$ cat config.mk
export PLATFORM = asap7
export DESIGN_NAME = imem_arbiter_flat
export DESIGN_NICKNAME = d
export VERILOG_FILES = /design/src/rtl/imem_arbiter_if.sv /design/src/rtl/imem_arbiter.sv /design/src/flat_wrapper.sv
export SDC_FILE = /design/constraint.sdc
export NUM_CORES = 1
export LEC_CHECK = 0
export ABC_CLOCK_PERIOD_IN_PS = 255
export BUFFER_PORTS_ARGS = -buffer_cell BUFx2_ASAP7_75t_R
export CORE_MARGIN = 1
export CORE_UTILIZATION = 40
export CORNER = BC
export DETAILED_ROUTE_END_ITERATION = 7
export GPL_TIMING_DRIVEN = 1
export PLACE_DENSITY = 0.84
export REMOVE_ABC_BUFFERS = 1
export SLEW_MARGIN = 20
export SYNTH_ARGS = -nofsm -noshare
export SYNTH_HDL_FRONTEND = slang
export SYNTH_SLANG_ARGS = --single-unit
$ cat constraint.sdc
# times in ps, capacitances in fF
create_clock -name f_clk -period 255 [get_ports f_clk]
set_clock_uncertainty 15 [all_clocks]
set_input_delay 25.5 -clock f_clk [delete_from_list [all_inputs] [get_ports f_clk]]
set_output_delay 25.5 -clock f_clk [all_outputs]
set_load 1 [all_outputs]
$ cat src/rtl/imem_arbiter_if.sv
// Bundle of the two requester channels and the memory streaming channel.
// The slave modport is the arbiter's view; master is the surrounding fabric
// (fetch stage, loader and memory source) as seen from outside the arbiter.
interface imem_arbiter_if #(
  parameter int unsigned IWIDTH = 32
) ();

  // Requester 0: instruction fetch
  logic              r0_i_syn;
  logic [IWIDTH-1:0] r0_o_instr;
  logic              r0_o_ack;
  logic              r0_o_last;

  // Requester 1: boot loader / debug reader
  logic              r1_i_syn;
  logic [IWIDTH-1:0] r1_o_instr;
  logic              r1_o_ack;
  logic              r1_o_last;

  // Memory streaming source
  logic              m_o_syn;
  logic [IWIDTH-1:0] m_i_instr;
  logic              m_i_ack;
  logic              m_i_last;

  modport slave (
    input  r0_i_syn,
    input  r1_i_syn,
    input  m_i_instr,
    input  m_i_ack,
    input  m_i_last,
    output r0_o_instr,
    output r0_o_ack,
    output r0_o_last,
    output r1_o_instr,
    output r1_o_ack,
    output r1_o_last,
    output m_o_syn
  );

  modport master (
    output r0_i_syn,
    output r1_i_syn,
    output m_i_instr,
    output m_i_ack,
    output m_i_last,
    input  r0_o_instr,
    input  r0_o_ack,
    input  r0_o_last,
    input  r1_o_instr,
    input  r1_o_ack,
    input  r1_o_last,
    input  m_o_syn
  );

endinterface

$ cat src/rtl/imem_arbiter.sv
// Two-requester arbiter for the instruction-memory read port. One requester
// owns the memory for a whole burst; the grant is released on the acked last
// beat or when the owner drops syn, followed by one idle turnaround cycle.
module imem_arbiter #(
  parameter int unsigned IWIDTH     = 32,
  parameter int unsigned FIXED_PRIO = 0,
  parameter int unsigned CWIDTH     = 8
) (
  input  logic              f_clk,
  input  logic              f_rst,
  imem_arbiter_if.slave     bus,
  output logic [1:0]        o_grant,
  output logic              o_busy,
  output logic [CWIDTH-1:0] o_beats
);

  typedef enum logic [1:0] {StIdle, StBusy0, StBusy1} state_e;

  state_e            state_q, state_d;
  logic              last_q, last_d;     // index of the requester served last
  logic [CWIDTH-1:0] beats_q, beats_d;

  logic [IWIDTH-1:0] mem_data;
  logic              beat_inc;
  logic [CWIDTH-1:0] beats_inc;

  assign mem_data  = bus.m_i_instr;
  // Saturating increment of the beat counter
  assign beats_inc = (beats_q == {CWIDTH{1'b1}}) ? beats_q : beats_q + 1'b1;

  // State, last-served and beat counter registers
  always_ff @(posedge f_clk or negedge f_rst) begin
    if (!f_rst) begin
      state_q <= StIdle;
      last_q  <= 1'b1;
      beats_q <= '0;
    end else begin
      state_q <= state_d;
      last_q  <= last_d;
      beats_q <= beats_d;
    end
  end

  // Next-state: arbitration in idle, burst end / abandon detection when busy
  always_comb begin
    state_d  = state_q;
    last_d   = last_q;
    beats_d  = beats_q;
    beat_inc = 1'b0;
    unique case (state_q)
      StIdle: begin
        if (bus.r0_i_syn && bus.r1_i_syn) begin
          // Tie: fixed priority favours r0, otherwise whoever was not served last
          if ((FIXED_PRIO != 0) || last_q) begin
            state_d = StBusy0;
          end else begin
            state_d = StBusy1;
          end
        end else if (bus.r0_i_syn) begin
          state_d = StBusy0;
        end else if (bus.r1_i_syn) begin
          state_d = StBusy1;
        end
        if (state_d != StIdle) begin
          beats_d = '0;
        end
      end
      StBusy0: begin
        beat_inc = bus.m_i_ack;
        if (!bus.r0_i_syn || (bus.m_i_ack && bus.m_i_last)) begin
          state_d = StIdle;
          last_d  = 1'b0;
        end
      end
      StBusy1: begin
        beat_inc = bus.m_i_ack;
        if (!bus.r1_i_syn || (bus.m_i_ack && bus.m_i_last)) begin
          state_d = StIdle;
          last_d  = 1'b1;
        end
      end
      default: begin
        state_d = StIdle;
      end
    endcase
    if (beat_inc) begin
      beats_d = beats_inc;
    end
  end

  // Routing: the granted requester sees memory traffic, the other sees zeros
  always_comb begin
    bus.m_o_syn    = 1'b0;
    bus.r0_o_instr = '0;
    bus.r0_o_ack   = 1'b0;
    bus.r0_o_last  = 1'b0;
    bus.r1_o_instr = '0;
    bus.r1_o_ack   = 1'b0;
    bus.r1_o_last  = 1'b0;
    o_grant        = 2'b00;
    unique case (state_q)
      StBusy0: begin
        bus.m_o_syn    = bus.r0_i_syn;
        bus.r0_o_instr = mem_data;
        bus.r0_o_ack   = bus.m_i_ack;
        bus.r0_o_last  = bus.m_i_last;
        o_grant        = 2'b01;
      end
      StBusy1: begin
        bus.m_o_syn    = bus.r1_i_syn;
        bus.r1_o_instr = mem_data;
        bus.r1_o_ack   = bus.m_i_ack;
        bus.r1_o_last  = bus.m_i_last;
        o_grant        = 2'b10;
      end
      default: begin
        o_grant = 2'b00;
      end
    endcase
  end

  assign o_busy  = (state_q != StIdle);
  assign o_beats = beats_q;

endmodule

$ cat src/flat_wrapper.sv
// flat-port wrapper written by rule: the top's interface ports become plain ports
module imem_arbiter_flat 
#(
  parameter int unsigned IWIDTH     = 32,
  parameter int unsigned FIXED_PRIO = 0,
  parameter int unsigned CWIDTH     = 8
)
  (f_clk, f_rst, o_grant, o_busy, o_beats, bus_r0_i_syn, bus_r1_i_syn, bus_m_i_instr, bus_m_i_ack, bus_m_i_last, bus_r0_o_instr, bus_r0_o_ack, bus_r0_o_last, bus_r1_o_instr, bus_r1_o_ack, bus_r1_o_last, bus_m_o_syn);
  imem_arbiter_if #(.IWIDTH(IWIDTH)) bus_i ();
  input  logic f_clk;
  input  logic f_rst;
  output logic [1:0] o_grant;
  output logic o_busy;
  output logic [CWIDTH-1:0] o_beats;
  input wire logic [$bits(bus_i.r0_i_syn)-1:0] bus_r0_i_syn;
  input wire logic [$bits(bus_i.r1_i_syn)-1:0] bus_r1_i_syn;
  input wire logic [$bits(bus_i.m_i_instr)-1:0] bus_m_i_instr;
  input wire logic [$bits(bus_i.m_i_ack)-1:0] bus_m_i_ack;
  input wire logic [$bits(bus_i.m_i_last)-1:0] bus_m_i_last;
  output wire logic [$bits(bus_i.r0_o_instr)-1:0] bus_r0_o_instr;
  output wire logic [$bits(bus_i.r0_o_ack)-1:0] bus_r0_o_ack;
  output wire logic [$bits(bus_i.r0_o_last)-1:0] bus_r0_o_last;
  output wire logic [$bits(bus_i.r1_o_instr)-1:0] bus_r1_o_instr;
  output wire logic [$bits(bus_i.r1_o_ack)-1:0] bus_r1_o_ack;
  output wire logic [$bits(bus_i.r1_o_last)-1:0] bus_r1_o_last;
  output wire logic [$bits(bus_i.m_o_syn)-1:0] bus_m_o_syn;
  assign bus_i.r0_i_syn = bus_r0_i_syn;
  assign bus_i.r1_i_syn = bus_r1_i_syn;
  assign bus_i.m_i_instr = bus_m_i_instr;
  assign bus_i.m_i_ack = bus_m_i_ack;
  assign bus_i.m_i_last = bus_m_i_last;
  assign bus_r0_o_instr = bus_i.r0_o_instr;
  assign bus_r0_o_ack = bus_i.r0_o_ack;
  assign bus_r0_o_last = bus_i.r0_o_last;
  assign bus_r1_o_instr = bus_i.r1_o_instr;
  assign bus_r1_o_ack = bus_i.r1_o_ack;
  assign bus_r1_o_last = bus_i.r1_o_last;
  assign bus_m_o_syn = bus_i.m_o_syn;
  imem_arbiter #(.IWIDTH(IWIDTH), .FIXED_PRIO(FIXED_PRIO), .CWIDTH(CWIDTH)) u_core (.f_clk(f_clk), .f_rst(f_rst), .bus(bus_i), .o_grant(o_grant), .o_busy(o_busy), .o_beats(o_beats));
endmodule
**Word-level counts from Yosys, hierarchy flattened**

Index checks and enable logic that the tools add are counted.
W data, S select, Z words.

- Flip-flop bits (word level): 11
- Input bits: 38
- Output and inout port bits: 80

- $add $sub $neg: 1
- Eq/ne operators: 6
- Mux-type cells: 24
- Reductions and logical operators: 16

Operators with widths:

| kind | count |
|---|---|
| $mux W32 | 2 |
| $mux W8 | 4 |
| $mux W2 | 7 |
| $reduce_bool A2 Y1 | 5 |
| $add A8 B1 Y8 const B | 1 |
| $eq A8 B8 Y1 const B | 1 |
| $mux W1 | 7 |
| $pmux W2 S3 | 1 |
| $reduce_and A3 Y1 | 2 |
| $ne A2 B1 Y1 const B | 2 |
| $pmux W1 S2 | 2 |
| $pmux W2 S2 | 1 |
| $eq A2 B1 Y1 const B | 1 |
| $eq A2 B2 Y1 const B | 1 |
| $logic_and A1 B1 Y1 | 2 |
| $logic_not A1 Y1 | 2 |
| $logic_not A2 Y1 | 1 |
| $logic_or A1 B1 Y1 | 2 |
| $ne A2 B2 Y1 const B | 1 |
| $reduce_and A2 Y1 | 1 |
| $reduce_or A2 Y1 | 1 |

**Logic depth before layout (Yosys ltp)**

Gate-level depths: netlist (run 1).

- Word-level depth: 8
- Depth in mapped cells: 5
- Gate-level depth less buffers: 4

**Least setup slack after synthesis (run 1)**

No wires, ideal clock.

- Path kind: reg-to-reg
- From: register u_core.beats_q[0] (netlist: u_core.o_beats[0])
- To: register u_core.beats_q[2] (netlist: u_core.o_beats[2])
- Arrival: 169.2 ps
- Path slack: 56.0 ps
- Cell stages (with the launch flop): 5
- Clock period less this slack: 199.0 ps
- Path through: DFFASRHQNx1 > OR3x1 > OR5x1 > OAI22x1 > AO221x2

- Word-level cells in the longest chain between the ends: 3
- Elaborated cells on any way between the ends: 6
- Those cells by class: add/sub: 1; eq/ne: 2; mux: 2; reduce/logical: 1

RTL lines:

| item | RTL line | source |
|---|---|---|
| from (decl) | imem_arbiter.sv:21 | `logic [CWIDTH-1:0] beats_q, beats_d;` |
| from (signal assigned) | imem_arbiter.sv:40 | `beats_q <= beats_d;` |
| $add A8 B1 Y8 / $eq A8 B8 Y1 (equally long branches) | imem_arbiter.sv:29 | `assign beats_inc = (beats_q == {CWIDTH{1'b1}}) ? beats_q : beats_q + 1'b1;` |
| $mux W8 / $ne A2 B2 Y1 (equally long branches) | n/a |  |
| $mux W8 / $reduce_and A3 Y1 (equally long branches) | n/a |  |

Several ways; a longest one is shown, not always the timed one. The select of a mux whose other input is x is not followed.
A chain may end at the register's enable or synchronous reset.

**Final worst setup path (run 1)**

- From: register u_core.state_q[0]
- To: output port bus_r0_o_instr[26]

- Word-level cells in the longest chain between the ends: 2

RTL lines:

| item | RTL line | source |
|---|---|---|
| from (decl) | imem_arbiter.sv:19 | `state_e state_q, state_d;` |
| from (signal assigned) | imem_arbiter.sv:34 | `state_q <= StIdle;` |
| from (signal assigned) | imem_arbiter.sv:38 | `state_q <= state_d;` |
| $eq A2 B1 Y1 | imem_arbiter.sv:101 | `unique case (state_q)` |
| $mux W32 | imem_arbiter.sv:101 |  |
| to (decl) | flat_wrapper.sv:20 | `output wire logic [$bits(bus_i.r0_o_instr)-1:0] bus_r0_o_instr;` |

Every way passes these cells.

==> key figures, run 1 <==
Route
  • Routed vias: 2,078
  • WL M2: 178 um
  • Drt initial violations: 44
  • DR WL/cell: 1.85 um
  • Total Wirelength: 600 um
  • Router iterations before antenna repair: 3
  • Vias per cell: 6.41
  • M4 routed WL: 73 um
  • DRC Markers: 0
  • Final antenna-violating net count: 0
  • WL M3: 280 um

Floorplanning
  • Row count: 23
  • Die footprint: 73.1 um^2
  • Die H: 8.55 um
  • IO Pins: 118
  • Starting density of the core: 42.6%
  • Die Width: 8.55 um
  • CORE AREA: 40.2 um^2

Placement
  • Dpl hpwl: 484 um
  • GPL Wtd Cong: 0.578
  • Dpl ws: 46.9 ps
  • Port buffer count: 117
  • Placed cells: 317

Worst setup path
  • Worst EP required: 215 ps
  • Crit end category: primary output
  • Critical-path maximum fanout: 19
  • Worst path bufs/invs: 3
  • Slowest stage cell on the critical path: DFFASRHQNx1
  • Startpoint Class: register
  • Crit path kind: register to primary output
  • Arr. time, crit path: 187 ps
  • Delay-heaviest family, CP: buffers and inverters
  • Reg2Reg Setup Slack: 42 ps
  • Critical-path cell list: INVx1, BUFx6f, AND3x1, BUFx2
  • Max incr delay on CP: 52 ps

Clock network
  • Setup Fix Bufs, Post-CTS: 0
  • CTS tree: built
  • Post-CTS Hold Fix Bufs: 3
  • Clock Sinks: 11
  • Worst-case clock buffer depth: 2
  • Num CTS Buffers: 3
  • Clock Pin Slew Worst Setup and Hold Paths: 15 ps
  • Clk root buf: BUFx2
  • # H-tree levels: 1
  • Clk Latency, worst-skew pair: 29 ps
  • PostCTS Resize Cnt: 0

STA
  • Final Max Slew Viols: 0
  • Worst Tran Pin Value: 76.2 ps
  • Final Hold Vio Count: 0
  • Max frequency: 4400 MHz
  • Unrepaired setup endpoints after global routing: no
  • Setup ws final: 27.5 ps
  • Setup TNS: 0 ps
  • Final period demand of the worst path: 228 ps
  • Post-route clock period utilization: 89.2%
  • Slew headroom: 76.2%
  • Final setup violation count: 0

Pwr
  • Peak supply drop: 7.19 mV
  • Leakage Power: 16.3 nW
  • Design Power: 0.000671 W
  • Power Density: 24,500 nW/um^2

Hold path
  • Worst Hold Class: input port to async pin

Global routing
  • First-pass GRT wire length: 904 um
  • Grt total ovfl: 0
  • Pin count of the biggest net entering global routing: 40
  • GRT Overall Usage: 9.94%
  • Number of global-route vias before repair: 1,909

Layout
  • Layout area overhead: 59.6%
  • Most frequent cells in the layout: 124 x BUFx2, 71 x AND3x1, 12 x INVx1, 11 x DFFASRHQNx1, 11 x TIEHIx1
  • Final cell count without fillers: 324
  • Share of cells above drive strength 1: 52.9%
  • Antenna fix cells: 0
  • Area of the multi-input gates: 11.2 um^2
  • Most common cell after layout, fill and taps aside: BUFx2
  • Storage element area: 4.17 um^2
  • Final net count: 317
  • Fillers: 252

Yosys
  • Mapped Area: 17.2 um^2
  • Yosys warnings: 1
  • Post-synth cell types: 26
  • FF+latch count, synth: 11
  • Synth Area per Inst: 0.111 um^2
  • Part of the Yosys area used for sequential elements: 24.3%
  • Post-Synthesis Cells: 155

Status
  • Outcome: finished, final reports clean

Run
  • Max-cap viol count: 0
[metrics by stage]
| stage | utilization (%) | hold WS (ps) | instance area, um^2 |
|---|---|---|---|
| after floorplan | - | -15.3 | 16.4 |
| after global placement | 66.8 | 15.1 | 26.9 |
| after detailed placement | 66.8 | 15.2 | 26.9 |
| after CTS | 68.0 | 3.42 | 27.4 |
| after global routing | 68.0 | 4.19 | 27.4 |
| final | 68.0 | 2.58 | 27.4 |
[worst register-to-register path, stage delays in order, from the launching register on]
cell         delay [ps]
DFFASRHQNx1          55
OR3x1                32
OR5x1                47
OAI22x1              24
AO221x2              28
[logic make-up (layout without fill, tap and decap cells)]
| family | Yosys count | after routing | share of synthesized area, % |
|---|---|---|---|
| other | 1 | 11 | 0.255 |
| flip-flops | 11 | 11 | 24.3 |
| XOR/XNOR | 5 | 5 | 4.67 |
| AO/OA/AOI/OAI | 20 | 20 | 14.7 |
| buffers and inverters | 29 | 142 | 10.3 |
| AND/OR/NAND/NOR | 89 | 89 | 45.8 |
[Yosys cell counts]
| library cell | count | share of area [%] |
|---|---|---|
| AND3x1 | 71 | 36 |
| BUFx2 | 17 | 7.2 |
| INVx1 | 12 | 3.1 |
| DFFASRHQNx1 | 11 | 24 |
| NAND2x1 | 6 | 3.1 |
| AO22x1 | 4 | 3.1 |
| AND2x2 | 3 | 1.5 |
| AO21x1 | 3 | 1.5 |
| OA211x2 | 3 | 2.0 |
| XNOR2x2 | 3 | 2.8 |
| AOI211x1 | 2 | 2.0 |
| OA21x2 | 2 | 1.2 |
| OR2x2 | 2 | 1.0 |
| OR3x1 | 2 | 1.0 |
| OR4x1 | 2 | 1.2 |
| XOR2x2 | 2 | 1.9 |
| AND4x1 | 1 | 0.59 |
| AO221x2 | 1 | 0.93 |
| AO32x1 | 1 | 0.68 |
| AOI21x1 | 1 | 0.68 |
| AOI22x1 | 1 | 0.85 |
| NOR2x1 | 1 | 0.51 |
| OA22x2 | 1 | 0.85 |
| OAI22x1 | 1 | 0.85 |
| OR5x1 | 1 | 0.68 |
| TIEHIx1 | 1 | 0.25 |
[final timing paths]
check | startpoint | endpoint | depth (start not counted)
max in group asynchronous | f_rst | u_core.last_q | 3
setup reg to reg | u_core.o_beats[0] | u_core.o_beats[2] | 4
setup / recovery | u_core.state_q[0] | bus_r0_o_instr[26] | 4
hold / removal | f_rst | u_core.o_beats[4] | 3
min in group f_clk | bus_r0_i_syn | u_core.last_q | 3
hold reg to reg | u_core.o_beats[6] | u_core.o_beats[6] | 1
[where the power goes]
group	total [W]	internal (W)	switching (W)	leakage (nW)
clock network	0.0000423	0.0000208	0.0000215	0.174
logic	0.000540	0.000262	0.000278	15.0
registers	0.0000889	0.0000686	0.0000203	1.15
[state kept, by name (all words and copies together), names as in the netlist]
signal and cells:
u_core.o_beats 8, u_core.state_q 2, u_core.last_q 1
[routing by layer]
| layer | global-route usage [%] | up-vias | part of all wire (%) |
|---|---|---|---|
| M1 | - | 787 | - |
| M4 | 5.85 | 91 | 12 |
| M7 | 0 | - | 0 |
| M2 | 17.5 | 998 | 30 |
| M5 | 6.76 | 0 | 11 |
| M6 | 0 | 0 | 0 |
| M3 | 19.2 | 202 | 47 |
[cell type report]
class	count	share of cell area, %
multi-input cells	114	40.8
repair buffers	126	34.3
flip-flops and latches	11	15.2
well taps	46	4.90
inverters	12	1.92
tie cells	11	1.76
clock buffers	4	1.06
Power figures use the tool's default switching activity.
==> run 2, diff against run 1 <==
--- a/config.mk
+++ b/config.mk
@@ -5,14 +5,15 @@
 export SDC_FILE = /design/constraint.sdc
 export NUM_CORES = 1
 export LEC_CHECK = 0
-export ABC_CLOCK_PERIOD_IN_PS = 255
+export ABC_CLOCK_PERIOD_IN_PS = 265
 export BUFFER_PORTS_ARGS = -buffer_cell BUFx2_ASAP7_75t_R
+export CAP_MARGIN = 20
 export CORE_MARGIN = 1
-export CORE_UTILIZATION = 40
+export CORE_UTILIZATION = 43
 export CORNER = BC
 export DETAILED_ROUTE_END_ITERATION = 7
 export GPL_TIMING_DRIVEN = 1
-export PLACE_DENSITY = 0.84
+export PLACE_DENSITY = 0.89
 export REMOVE_ABC_BUFFERS = 1
 export SLEW_MARGIN = 20
 export SYNTH_ARGS = -nofsm -noshare
==> constraint.sdc (replaced) <==
# times in ps, capacitances in fF
create_clock -name f_clk -period 265 [get_ports f_clk]
set_clock_uncertainty 15 [all_clocks]
set_input_delay 26.5 -clock f_clk [delete_from_list [all_inputs] [get_ports f_clk]]
set_output_delay 26.5 -clock f_clk [all_outputs]
set_load 1 [all_outputs]
==> run 2 against run 1 <==
- cell count increased by 0.31%
- critical path depth unchanged
- combinational power shrank 2%
- routed wire length is 0.33% higher
- global-route usage is 0.68 points higher
- largest power group unchanged
- critical path type unchanged
- count of clock-buffer cells in the layout stayed put
==> key figures, run 2 (synthesis gave the netlist of run 1 again) <==
Clock network
  • Worst-case clock buffer depth: 2 (unchanged)
  • Clock Sinks: 11 (unchanged)
  • Clk Latency, worst-skew pair: 29 ps (about the same)
  • # H-tree levels: 1 (unchanged)
  • Setup Fix Bufs, Post-CTS: 0 (unchanged)
  • Num CTS Buffers: 3 (unchanged)
  • Clk root buf: BUFx2 (unchanged)
  • Clock Pin Slew Worst Setup and Hold Paths: 15 ps (about the same)
  • PostCTS Resize Cnt: 0 (unchanged)
  • CTS tree: built (unchanged)

Worst setup path
  • Startpoint Class: register (unchanged)
  • Arr. time, crit path: 189 ps (was 187 ps)
  • Worst EP required: 224 ps (was 215 ps)
  • Critical-path maximum fanout: 24 (was 19)
  • Origin of the critical flop-to-flop path: u_core.state_q[1] (was u_core.o_beats[0])
  • Crit end category: primary output (unchanged)
  • Crit path kind: register to primary output (unchanged)
  • CP startpoint: u_core.state_q[0] (unchanged)

Global routing
  • Grt total ovfl: 0 (unchanged)
  • First-pass GRT wire length: 928 um (was 904 um)
  • Pin count of the biggest net entering global routing: 29 (was 40)
  • GRT Overall Usage: 10.6% (was 9.94%)
  • Number of global-route vias before repair: 1,968 (was 1,909)

Status
  • Outcome: finished, final reports clean (unchanged)

Layout
  • Most frequent cells in the layout: 124 x BUFx2, 71 x AND3x1, 12 x INVx1, 11 x DFFASRHQNx1, 11 x TIEHIx1 (unchanged)
  • Share of cells above drive strength 1: 53.0% (was 52.9%)
  • Most common cell after layout, fill and taps aside: BUFx2 (unchanged)
  • Final net count: 318 (was 317)
  • Antenna fix cells: 0 (unchanged)
  • Final instance area: 27.5 um^2 (was 27.4 um^2)
  • Layout area overhead: 60.1% (was 59.6%)
  • Max reg flops: 8 (unchanged)

STA
  • Unrepaired setup endpoints after global routing: no (unchanged)
  • Final setup violation count: 0 (unchanged)
  • Max frequency: 4330 MHz
  • Final Max Slew Viols: 0 (unchanged)
  • Slew headroom: 74.3% (was 76.2%)
  • Final Hold Vio Count: 0 (unchanged)
  • Setup ws final: 34.1 ps (was 27.5 ps)
  • Final period demand of the worst path: 231 ps
  • Worst Tran Pin Value: 82.2 ps (was 76.2 ps)
  • Post-route clock period utilization: 87.1%

Pwr
  • Power Density: 23,700 nW/um^2 (was 24,500 nW/um^2)
  • Peak supply drop: 8.26 mV (was 7.19 mV)
  • Leakage Power: 16.4 nW (was 16.3 nW)
  • Design Power: 0.000652 W (was 0.000671 W)

Floorplanning
  • Die footprint: 69.2 um^2 (was 73.1 um^2)
  • CORE AREA: 38.9 um^2 (was 40.2 um^2)
  • Die H: 8.32 um (was 8.55 um)
  • Starting density of the core: 44.1% (was 42.6%)
  • Row count: 23 (unchanged)
  • IO Pins: 118 (unchanged)
  • Die Width: 8.32 um (was 8.55 um)

Route
  • DRC Markers: 0 (unchanged)
  • Total Wirelength: 602 um (was 600 um)
  • DR WL/cell: 1.85 um (about the same)
  • Drt initial violations: 59 (was 44)
  • Final antenna-violating net count: 0 (unchanged)
  • Vias per cell: 6.35 (was 6.41)
  • Router iterations before antenna repair: 2 (was 3)
  • Routed vias: 2,065 (was 2,078)

Placement
  • Dpl hpwl: 493 um (was 484 um)
  • DP Area: 27.0 um^2 (was 26.9 um^2)
  • Dpl ws: 57.1 ps (was 46.9 ps)
  • Port buffer count: 117 (unchanged)
  • GPL Wtd Cong: 0.589 (was 0.578)

Run
  • Max-cap viol count: 0 (unchanged)

Hold path
  • Worst Hold Class: input port to register (was input port to async pin)
  • Hold path start: bus_r0_i_syn
-- run 2: changes by cell type in the layout (fill, tap and decap cells not counted) --
| cell | before | now |
|---|---|---|
| BUFx3 | 4 | 5 |
-- run 2: what timing repair did --
| item | 4_1_cts | 5_1_grt |
|---|---|---|
| endpoints found under the setup margin | 0 | 0 |
| endpoints found under the hold margin | 12 | 0 |
| hold buffers | 3 | 0 |
-- run 2: final timing paths --
check	endpoint	slack, ps	cells after the start
setup / recovery	bus_r0_o_instr[18]	34	4
hold / removal	u_core.last_q	4	3
setup reg to reg	u_core.o_beats[2]	51	5
hold reg to reg	u_core.o_beats[6]	29	1
max in group asynchronous	u_core.last_q	205	3
min in group asynchronous	u_core.o_beats[5]	5	3
-- run 2: cell type report --
cell class                 instances  area (um^2)
fill                             223         11.4
tie                               11        0.481
inverter                          12        0.525
clock buffer                       4        0.292
timing repair buffer             127         9.48
sequential                        11         4.17
multi-input combinational        114         11.2
tap                               46         1.34
-- run 2: worst max-delay path, cell delays in order, from the launching register on --
cell	delay (ps)
DFFASRHQNx1	47
INVx1	41
BUFx6f	30
AND3x1	22
BUFx2	15
-- run 2: power breakdown --
group          leakage [nW]  internal [W]  switching [W]   total, W
registers              1.15     0.0000659      0.0000175  0.0000835
logic                  15.1      0.000256       0.000272   0.000528
clock network         0.174     0.0000200      0.0000208  0.0000408
-- run 2: stage by stage --
step | hold slack, ps | std cells | TNS, ps | utilization [%]
final | 4.03 | 325 | 0 | 70.6
after global placement | 16.3 | 318 | 0 | 69.3
after CTS | 3.57 | 325 | 0 | 70.6
after global routing | 4.46 | 325 | 0 | 70.6
after detailed placement | 16.1 | 318 | 0 | 69.3
after floorplan | -14.3 | 148 | -2520 | -
-- run 2: metal layers --
layer	vias up	track usage (%)	wire, um
M1	789	-	-
M2	1033	19.0	178
M3	188	18.1	259
M4	55	11.5	126
M5	0	4.68	38
M6	0	0	0
M7	-	0	0
==> run 3, diff against run 2 <==
--- a/config.mk
+++ b/config.mk
@@ -12,7 +12,7 @@
 export CORE_UTILIZATION = 43
 export CORNER = BC
 export DETAILED_ROUTE_END_ITERATION = 7
-export GPL_TIMING_DRIVEN = 1
+export GPL_TIMING_DRIVEN = 0
 export PLACE_DENSITY = 0.89
 export REMOVE_ABC_BUFFERS = 1
 export SLEW_MARGIN = 20
==> run 3 against run 2 <==
- power rose by 1.8%
- non-clock buffer count shrank 1
- sequential power grew 17%
- combinational power hardly changed
- clock power rose by 1%
- first-iteration DRC count decreased by 14%
- routed wire length increased by 5.8%
- count of clock-buffer cells in the layout did not move
- fmax shrank 11%
- largest cell class unchanged
- highest routed layer unchanged
==> key figures, run 3 (synthesis gave the netlist of run 1 again) <==
Worst setup path
  • R2R depth: 4 (was 5)
  • Crit path kind: register to primary output (unchanged)
  • Crit end category: primary output (unchanged)
  • Slowest stage cell on the critical path: DFFASRHQNx1 (unchanged)
  • Worst EP required: 224 ps (about the same)
  • Critical-path maximum fanout: 38 (was 24)
  • Max incr delay on CP: 77 ps (was 47 ps)
  • Critical-path cell list: INVx4, AND3x1, OR2x2, BUFx2 (was INVx1, BUFx6f, AND3x1, BUFx2)
  • Reg2Reg Setup Slack: 33 ps (was 51 ps)
  • Arr. time, crit path: 217 ps (was 189 ps)
  • Startpoint Class: register (unchanged)

Floorplanning
  • Starting density of the core: 44.1% (unchanged)
  • Row count: 23 (unchanged)
  • Die Width: 8.32 um (unchanged)
  • CORE AREA: 38.9 um^2 (unchanged)
  • Die H: 8.32 um (unchanged)
  • IO Pins: 118 (unchanged)
  • Die footprint: 69.2 um^2 (unchanged)

Placement
  • GPL Wtd Cong: 0.575 (was 0.589)
  • Dpl ws: -111 ps (was 57.1 ps)
  • DP Area: 26.2 um^2 (was 27.0 um^2)
  • Dpl hpwl: 473 um (was 493 um)
  • Port buffer count: 117 (unchanged)

Run
  • Max-cap viol count: 0 (unchanged)

Pwr
  • Peak supply drop: 7.36 mV (was 8.26 mV)
  • Leakage Power: 16.6 nW (was 16.4 nW)
  • Power Density: 24,100 nW/um^2 (was 23,700 nW/um^2)

Route
  • Routed vias: 2,107 (was 2,065)
  • Vias per cell: 6.50 (was 6.35)
  • Final antenna-violating net count: 0 (unchanged)
  • Total Wirelength: 637 um (was 602 um)
  • DRC Markers: 0 (unchanged)
  • Drt initial violations: 51 (was 59)
  • DR WL/cell: 1.97 um (was 1.85 um)
  • Router iterations before antenna repair: 4 (was 2)

STA
  • Post-route clock period utilization: 97.5% (was 87.1%)
  • Unrepaired setup endpoints after global routing: no (unchanged)
  • Final Max Slew Viols: 0 (unchanged)
  • Final setup violation count: 0 (unchanged)
  • Setup ws final: 6.75 ps (was 34.1 ps)
  • Final Hold Vio Count: 0 (unchanged)
  • Max frequency: 3870 MHz (was 4330 MHz)
  • Worst Tran Pin Value: 86.6 ps (was 82.2 ps)
  • Slew headroom: 72.9% (was 74.3%)
  • Final period demand of the worst path: 258 ps (was 231 ps)
  • Setup TNS: 0 ps (unchanged)

Global routing
  • First-pass GRT wire length: 937 um (was 928 um)
  • GRT Overall Usage: 10.8% (was 10.6%)
  • Number of global-route vias before repair: 1,919 (was 1,968)
  • Grt total ovfl: 0 (unchanged)
  • Pin count of the biggest net entering global routing: 39 (was 29)

Layout
  • Most frequent cells in the layout: 124 x BUFx2, 71 x AND3x1, 11 x DFFASRHQNx1, 11 x TIEHIx1, 10 x INVx1 (was 124 x BUFx2, 71 x AND3x1, 12 x INVx1, 11 x DFFASRHQNx1, 11 x TIEHIx1)
  • Final net count: 317 (was 318)
  • Layout area overhead: 60.4% (was 60.1%)
  • Fillers: 221 (was 223)
  • Antenna fix cells: 0 (unchanged)
  • Final instance area: 27.5 um^2 (about the same)
  • Share of cells above drive strength 1: 53.6% (was 53.0%)
  • Final core utilization: 70.8% (was 70.6%)
  • Most common cell after layout, fill and taps aside: BUFx2 (unchanged)
  • Max reg flops: 8 (unchanged)

Hold path
  • Worst Hold Class: input port to register (unchanged)
  • Hold Path Depth: 3 (unchanged)

Clock network
  • Num CTS Buffers: 3 (unchanged)
  • Clk Latency, worst-skew pair: 30 ps (was 29 ps)
  • Clk root buf: BUFx2 (unchanged)
  • Clock Sinks: 11 (unchanged)
  • Clock Pin Slew Worst Setup and Hold Paths: 17 ps (was 15 ps)
  • Worst-case clock buffer depth: 2 (unchanged)
  • CTS tree: built (unchanged)
  • # H-tree levels: 1 (unchanged)

Status
  • Outcome: finished, final reports clean (unchanged)
[run 3: path summary, 6_finish.rpt]
| path | startpoint | endpoint |
|---|---|---|
| min in group asynchronous | f_rst | u_core.o_beats[2] |
| hold / removal | bus_r0_i_syn | u_core.state_q[1] |
| max in group asynchronous | f_rst | u_core.last_q |
| hold reg to reg | u_core.o_beats[6] | u_core.o_beats[6] |
| setup / recovery | u_core.state_q[1] | bus_m_o_syn |
| setup reg to reg | u_core.state_q[1] | u_core.o_beats[2] |
[run 3: layer usage]
metal / wire length, um / share of wire, % / up-vias / global-route usage [%]
M1: - / - / 787 / -
M2: 171 / 27 / 1054 / 17.7
M3: 296 / 46 / 214 / 21.0
M4: 136 / 21 / 52 / 10.8
M5: 32 / 5.0 / 0 / 3.78
M6: 0 / 0 / 0 / 0
M7: 0 / 0 / - / 0
[run 3: worst max-delay path: cells and delay by family, from the launching register on]
family,cells,cell delay [ps]
flip-flops,1,77
buffers and inverters,2,54
AND/OR/NAND/NOR,2,44
[run 3: where the power goes]
group / switching (W) / internal (W)
logic: 0.000267 / 0.000258
clock network: 0.0000214 / 0.0000200
registers: 0.0000321 / 0.0000660
[run 3: final cells by class]
class	instances	area [um^2]	area share (%)
Inverter	12	0.612	2.22
Sequential cell	11	4.17	15.1
Clock buffer	4	0.292	1.06
Tie cell	11	0.481	1.75
Timing Repair Buffer	126	9.45	34.3
Multi-Input combinational cell	114	11.2	40.6
Tap cell	46	1.34	4.87
[run 3: metrics by stage]
step,power (W),hold slack (ps),instances
final,0.000664,3.22,324
after global routing,0.000684,3.03,324
after CTS,0.000653,3.87,322
after detailed placement,0.000599,16.2,311
after global placement,0.000597,16.2,311
after floorplan,0.000409,-14.3,148
[run 3: timing repair]
action,4_1_cts,5_1_grt
setup endpoints to repair,81,1
setup buffers,4,2
endpoints found under the hold margin,12,0
pin swaps,0,0
hold buffers,3,0
resized for setup,4,2
